==> src/rtl/fifo_rd_packer.sv <==
// fifo_rd_packer: reads DATA_W-bit words from a synchronous FIFO (one-cycle read latency) and
// packs PACK of them into one DATA_W*PACK-bit output word on a valid/ready stream.
//   clk, rst       : single clock, synchronous active-high reset
//   fifo_empty     : upstream FIFO empty flag
//   fifo_rd_en     : read request to upstream FIFO
//   fifo_dout      : FIFO read data, valid the cycle after fifo_rd_en
//   flush          : single-cycle request to emit a partially filled word
//   m_valid/m_ready: output handshake
//   m_data         : packed word, slot 0 in the least significant DATA_W bits
//   m_keep         : per-slot valid mask
//   busy           : assembly non-empty, read in flight, or output word held
module fifo_rd_packer #(
  parameter int unsigned DATA_W = 8,
  parameter int unsigned PACK   = 4
) (
  input  logic                     clk,
  input  logic                     rst,
  input  logic                     fifo_empty,
  output logic                     fifo_rd_en,
  input  logic [DATA_W-1:0]        fifo_dout,
  input  logic                     flush,
  output logic                     m_valid,
  input  logic                     m_ready,
  output logic [DATA_W*PACK-1:0]   m_data,
  output logic [PACK-1:0]          m_keep,
  output logic                     busy
);

  localparam int unsigned    CntW    = $clog2(PACK) + 1;
  localparam logic [CntW-1:0] PackCnt = CntW'(PACK);

  typedef enum logic [0:0] {StFill, StFlush} state_e;

  state_e                   state_q, state_d;
  logic [CntW-1:0]          byte_cnt_q, byte_cnt_d;
  logic                     rd_pending_q, rd_pending_d;
  logic [DATA_W*PACK-1:0]   asm_q, asm_d;
  logic [DATA_W*PACK-1:0]   m_data_q, m_data_d;
  logic [PACK-1:0]          m_keep_q, m_keep_d;
  logic                     m_valid_q, m_valid_d;

  logic [CntW-1:0]          pend_ext;
  logic [CntW-1:0]          cnt_next;   // slot count including the word landing this cycle
  logic [DATA_W*PACK-1:0]   asm_next;   // assembly including the word landing this cycle
  logic [PACK-1:0]          keep_mask;
  logic                     out_free;
  logic                     load;

  assign pend_ext = {{(CntW-1){1'b0}}, rd_pending_q};
  assign out_free = !m_valid_q || m_ready;

  // A read is only issued if a free slot is guaranteed for its data, so nothing is ever dropped.
  assign fifo_rd_en = !rst && !fifo_empty && (state_q == StFill) &&
                      ((byte_cnt_q + pend_ext) < PackCnt);

  always_comb begin
    asm_next = asm_q;
    for (int unsigned i = 0; i < PACK; i++) begin
      if (rd_pending_q && (byte_cnt_q == CntW'(i))) begin
        asm_next[i*DATA_W +: DATA_W] = fifo_dout;
      end
    end
    cnt_next = byte_cnt_q + pend_ext;
    for (int unsigned i = 0; i < PACK; i++) begin
      keep_mask[i] = (CntW'(i) < cnt_next);
    end
  end

  always_comb begin
    state_d      = state_q;
    asm_d        = asm_next;
    byte_cnt_d   = cnt_next;
    rd_pending_d = fifo_rd_en;
    m_data_d     = m_data_q;
    m_keep_d     = m_keep_q;
    m_valid_d    = m_valid_q && !m_ready;
    load         = 1'b0;

    unique case (state_q)
      StFill: begin
        // Loading as the last slot lands keeps the read stream going at PACK words per
        // PACK+1 cycles. A flush coinciding with a full load has nothing left to flush.
        if ((cnt_next == PackCnt) && out_free) begin
          load = 1'b1;
        end else if (flush && ((byte_cnt_q != '0) || rd_pending_q)) begin
          state_d = StFlush;
        end
      end
      StFlush: begin
        // No reads are issued here, so any pending word lands in asm_next this cycle.
        if (out_free) begin
          load    = 1'b1;
          state_d = StFill;
        end
      end
      default: state_d = StFill;
    endcase

    if (load) begin
      m_data_d   = asm_next;
      m_keep_d   = keep_mask;
      m_valid_d  = 1'b1;
      asm_d      = '0;  // keeps unused slots of the next partial word zero
      byte_cnt_d = '0;
    end
  end

  always_ff @(posedge clk) begin
    if (rst) begin
      state_q      <= StFill;
      byte_cnt_q   <= '0;
      rd_pending_q <= 1'b0;
      asm_q        <= '0;
      m_data_q     <= '0;
      m_keep_q     <= '0;
      m_valid_q    <= 1'b0;
    end else begin
      state_q      <= state_d;
      byte_cnt_q   <= byte_cnt_d;
      rd_pending_q <= rd_pending_d;
      asm_q        <= asm_d;
      m_data_q     <= m_data_d;
      m_keep_q     <= m_keep_d;
      m_valid_q    <= m_valid_d;
    end
  end

  assign m_valid = m_valid_q;
  assign m_data  = m_data_q;
  assign m_keep  = m_keep_q;
  assign busy    = (byte_cnt_q != '0) || rd_pending_q || m_valid_q;

endmodule

==> config.mk <==
export PLATFORM = ihp-sg13g2
export DESIGN_NAME = fifo_rd_packer
export DESIGN_NICKNAME = d
export VERILOG_FILES = /design/src/rtl/fifo_rd_packer.sv
export SDC_FILE = /design/constraint.sdc
export NUM_CORES = 1
export LEC_CHECK = 0
export ABC_CLOCK_PERIOD_IN_PS = 1300
export BUFFER_PORTS_ARGS = -buffer_cell sg13g2_buf_2
export CORE_MARGIN = 25
export CORE_UTILIZATION = 50
export DETAILED_ROUTE_END_ITERATION = 10
export PLACE_DENSITY = 0.85
export SYNTH_ARGS = -nofsm -noshare
export SYNTH_HDL_FRONTEND = slang
export SYNTH_SLANG_ARGS = --single-unit
==> constraint.sdc <==
create_clock -name clk -period 1.3 [get_ports clk]
set_input_delay 0.065 -clock clk [delete_from_list [all_inputs] [get_ports clk]]
set_output_delay 0.065 -clock clk [all_outputs]
set_load 0.03 [all_outputs]
Word-level counts from Yosys, hierarchy flattened. Cells that the tools add are included.

Register bits: 74. Output and inout port bits: 39. Word-level logic and storage cells: 50.

$lt $le $gt $ge: 5. Mux-type cells: 12. Bitwise gates (word level): 1. Eq/ne operators: 4. Add/sub/neg operators: 1. Reduce and logical (&&, ||, !) cells: 20.

Operator list (count): 8-bit two-way mux (4); 1-bit logical AND (10); 3-bit by 2-bit equality test with 1-bit output (second input constant) (2); 1-bit by 3-bit < comparator with 1-bit output (first input constant) (2); 2-bit by 3-bit < comparator with 1-bit output (first input constant) (2); 1-bit two-way mux (6); 1-bit zero test (4); 1-bit one-hot mux with 2 select lines (2); 3-bit by 1-bit adder with 3-bit output (1); 3-bit by 1-bit equality test with 1-bit output (second input constant) (1); 3-bit equality test (second input constant) (1); 3-bit zero test (1); 1-bit logical OR (3); 3-bit < comparator (second input constant) (1); 3-bit nonzero test (1); 2-bit OR reduction (1); 1-bit NOT (1).

Depth between registers and ports, before layout.
Depth after elaboration: 6. Depth in mapped cells: 8. Gate-level depth less buffers: 4.

Least setup slack after synthesis. OpenSTA, ideal clock, no wires.

Kind: register to register. Start: register byte_cnt_q[1]. End: register m_data_q[10], in the netlist m_data[10]. Path buffers: 4. Setup slack: 0.008 ns. Period minus slack after synthesis: 1.292 ns. Setup time: 0.122 ns. Arrival time: 1.171 ns. Stages on the path, launching flop included: 9. Cell sequence: dfrbpq_1 > buf_8 > and3_1 > buf_4 > a221oi_1 > or2_1 > buf_8 > buf_16 > mux2_1.

Word-level cells in the longest chain between the ends: 5. Elaborated cells between the ends (all ways): 8. Classes of those cells: add/sub (1); eq/ne (2); mux (3); reduce/logical (2).

Ends and longest elaborated chain: start: declaration (RTL line 35) `logic [CntW-1:0] byte_cnt_q, byte_cnt_d;`; start signal: assignment (RTL line 119) `byte_cnt_q <= byte_cnt_d;`; 3-bit by 1-bit adder with 3-bit output (RTL line 63) `cnt_next = byte_cnt_q + pend_ext;`; 3-bit equality test (RTL line 83) `if ((cnt_next == PackCnt) && out_free) begin`; 1-bit logical AND (RTL line 83); 1-bit two-way mux (RTL line 83); 1-bit one-hot mux with 2 select lines (RTL line 79) `unique case (state_q)`; end signal: assignment (RTL line 122) `m_data_q <= m_data_d;`; end: declaration (RTL line 38) `logic [DATA_W*PACK-1:0] m_data_q, m_data_d;`.

Parallel ways exist; a longest one is shown, timed or not. A chain may end at the register's enable or synchronous reset.

Worst setup path after layout.
Start: register byte_cnt_q[1]. End: output port fifo_rd_en.

Word-level cells in the longest chain between the ends: 3.

Ends and longest elaborated chain: 3-bit by 1-bit adder with 3-bit output (RTL line 54) `((byte_cnt_q + pend_ext) < PackCnt);`; 3-bit < comparator (RTL line 54); 1-bit logical AND (RTL line 53) `assign fifo_rd_en = !rst && !fifo_empty && (state_q == StFill) &&`; end: declaration (RTL line 19) `output logic fifo_rd_en,`.

No other way between the ends.

==> impl_metrics.tcl <==
set metrics [dict create \
    outcome "finished with violations" \
    violations "max-fanout violations" \
    place_area_um2 7550 \
    slew_headroom_pct 90.4 \
    power.total_mw 5.05 \
    drive_gt1_share_pct 17.4 \
    p_sw_uw 816 \
    setup_viol 0 \
    grt_max_degree 17 \
    ys_seq_area_share_pct 55.5 \
    path_clk_slew_ns 0.03 \
    finalClockSkew_ns 0.00718 \
    insertion_delay_ns 0.33 \
    hold_path.class "input pin to register" \
    startpoint_type "register" \
    cts_tree "built" \
    required_ns 1.24 \
    num_tap_cells 0 \
    hold_viol 0 \
    synth_common_cells "74 x dfrbpq_1, 70 x a21oi_1, 39 x nor2b_1, 36 x o21ai_1, 34 x mux2_1" \
    cts-root-buf "buf_4" \
    grt_usage_pct 6.86 \
    routedWlPerCell_um 24.8 \
    portBuffers 51 \
    yosysMostFrequentCell "dfrbpq_1" \
    cts-buffers-inserted 17 \
    die_area_um2 27000 \
    path_max_fanout 4 \
    num_vias 3061 \
    fp.dieW_um 164 \
    place.gp.congestion 0.518 \
    synth_compound_area_share_pct 15.2 \
    power_density_nw_per_um2 604 \
    leakage_nw 315 \
    swShare_pct 16.1 \
    dp_hpwl_mm 9.93 \
    critPathBufInv 3 \
    drv_fanout 1 \
    fin_area_um2 8370 \
    syn_area_um2 6530 \
    drtIter0Drc 201 \
    cap_violations 0 \
    initial_core_util_pct 52.3 \
    yosysTopAreaCell "dfrbpq_1" \
    drc 0 \
    die_h_um 164 \
    numClockSinks 74 \
    combPwrFrac_pct 7.4 \
    ys_ff_latch 74 \
    synth.avg_cell_area_um2 18.9 \
    synthSimpleGateAreaFrac_pct 12.7 \
    totalWireLength_mm 13.3 \
    drt_pre_antenna_iters 4 \
    crit_type "register to primary output" \
    fmax_ghz 0.782 \
    final_period_minus_worst_setup_slack_ns 1.28 \
    antenna_found_initial 0 \
    ys_types 24 \
    max-vdd-ir-drop_v 0.00597 \
    grt_pass1_vias 3065 \
    clockBufferDepth 2 \
    fillers 567 \
    pwr-share-seq_pct 62.2 \
    cp.arrival_ns 1.21 \
    crit_family "buffers and inverters" \
    synthXorXnorAreaFrac_pct 0.445 \
    vias_per_cell 5.71 \
    synth_comb_area_leader "compound AO/OA/AOI/OAI gates" \
    fin_crit_sh_pct 98.3 \
    htreeDepth 4 \
    grt_pass1_wl_mm 20.4 \
    synthFlopType "dfrbpq_1" \
    nNetsFinal 545 \
    antenna_cells 0 \
    muxShareOfSynthArea_pct 9.45 \
    yosysWarnings 1 \
    synthCells 345 \
    pin_count 52 \
    core_um2 12500 \
    grt_overflow 0 \
    fin_setup_tns_ns 0 \
    internal_power_mw 4.24 \
    p_clk_share_pct 30.4 \
    worst_slew_pin_slew_ns 0.242 \
    synthTopCellsByArea "dfrbpq_1 56%, a21oi_1 9.7%, mux2_1 9.5%" \
    antenna_left 0 \
    yosysTopAreaCellShare_pct 55.5 \
    worst_path_max_delay_cell "dfrbpq_1" \
    final_cells 536 \
    dp.cells 487 \
    syn_to_final_growth_pct 28.2 \
    end_kind "primary output" \
    slowest_delay_ns 0.20 \
    crit_path_cell_trace "and3_2, buf_8, xnor2_1, inv_2, nor4_2, buf_2" \
    rsz0062_at_grt "true" \
    placementRows 29 \
    report.final.slew_viol_count 0 \
]
[routing by layer]
metal / share of wire (%) / track usage (%) / routed length, µm
Metal2: 55 / 18.5 / 7290
Metal3: 40 / 9.85 / 5320
Metal4: 5.0 / 0.0852 / 668
Metal5: 0.14 / 0 / 19
[worst min-delay path, cell delays in order]
cell and delay, ns:
buf_2 0.05, nor2b_1 0.05, buf_1 0.12, inv_1 0.05
a21oi_1 0.05
[worst paths after layout]
check / start / to / slack, ns / cells past startpoint
max: byte_cnt_q[1] / fifo_rd_en / 0.02 / 6
max reg2reg: byte_cnt_q[1] / m_data[27] / 0.02 / 7
min reg2reg: m_keep[3] / m_keep[3] / 0.31 / 2
min: m_ready / m_valid / 0.09 / 5
[power by group through the flow]
| stage | Sequential, mW | Clock [mW] | Combinational, mW |
|---|---|---|---|
| global placement | 3.17 | 0 | 0.317 |
| finish | 3.14 | 1.54 | 0.375 |
| global route | 3.14 | 1.68 | 0.406 |
| detailed placement | 3.17 | 0 | 0.324 |
| floorplan | 3.18 | 0 | 0.242 |
| CTS | 3.14 | 1.57 | 0.348 |
[stage by stage]
stage          util (%)  setup WS, ns  hold slack [ns]
4_1_cts            66.2       -0.0404           0.0611
3_3_place_gp       60.6         0.142            0.220
3_5_place_dp       60.6        0.0729            0.223
2_1_floorplan         -       0.00753            0.126
5_1_grt            67.1       -0.0752           0.0823
6_report           67.1        0.0220           0.0910
[state kept, by name, summed over array words and instances, names as in the netlist]
name          flops
asm_q            32
m_data           32
m_keep            4
byte_cnt_q        3
m_valid           1
rd_pending_q      1
state_q           1
[final cells by class]
cell class | count | area, µm² | area share (%)
Sequential cell | 74 | 3630 | 43.4
Multi-Input combinational cell | 235 | 2480 | 29.7
Timing Repair Buffer | 125 | 1270 | 15.1
Tie cell | 74 | 537 | 6.42
Clock buffer | 17 | 392 | 4.68
Clock inverter | 6 | 32.7 | 0.390
Inverter | 5 | 29.0 | 0.347
[placed cells by master (no fill, tap or decap)]
master | netlist | routed
nand2b_1 | 5 | 5
nand2_1 | 1 | 1
and2_1 | 2 | 1
and2_2 | 0 | 1
nand3_1 | 33 | 33
or2_2 | 0 | 1
buf_2 | 4 | 58
nor2_2 | 0 | 1
a21oi_1 | 70 | 70
mux2_1 | 34 | 34
xnor2_1 | 2 | 2
or2_1 | 2 | 1
dfrbpq_2 | 0 | 2
dfrbpq_1 | 74 | 72
nor2_1 | 4 | 3
and3_2 | 0 | 1
tiehi | 1 | 74
or3_1 | 1 | 1
buf_1 | 18 | 46
a221oi_1 | 1 | 1
dlygate4sd3_1 | 0 | 11
nor2b_1 | 39 | 39
inv_2 | 0 | 1
inv_1 | 5 | 10
nor4_1 | 3 | 2
o21ai_1 | 36 | 36
buf_4 | 2 | 2
a21o_1 | 1 | 1
buf_8 | 3 | 25
nor4_2 | 0 | 1
[cell families after synthesis]
| logic type | count (synthesis) |
|---|---|
| other | 1 |
| AO/OA/AOI/OAI | 108 |
| buffers and inverters | 35 |
| flip-flops | 74 |
| AND/OR/NAND/NOR | 91 |
| multiplexers | 34 |
| XOR/XNOR | 2 |
[what timing repair did]
item,4_1_cts,5_1_grt
resized for setup,11,12
pin swaps,2,5
hold buffers,11,0
setup buffers,8,10
endpoints found under the hold margin,34,0
endpoints found under the setup margin,1,51
Note: power is estimated with default switching activity, not from simulation.
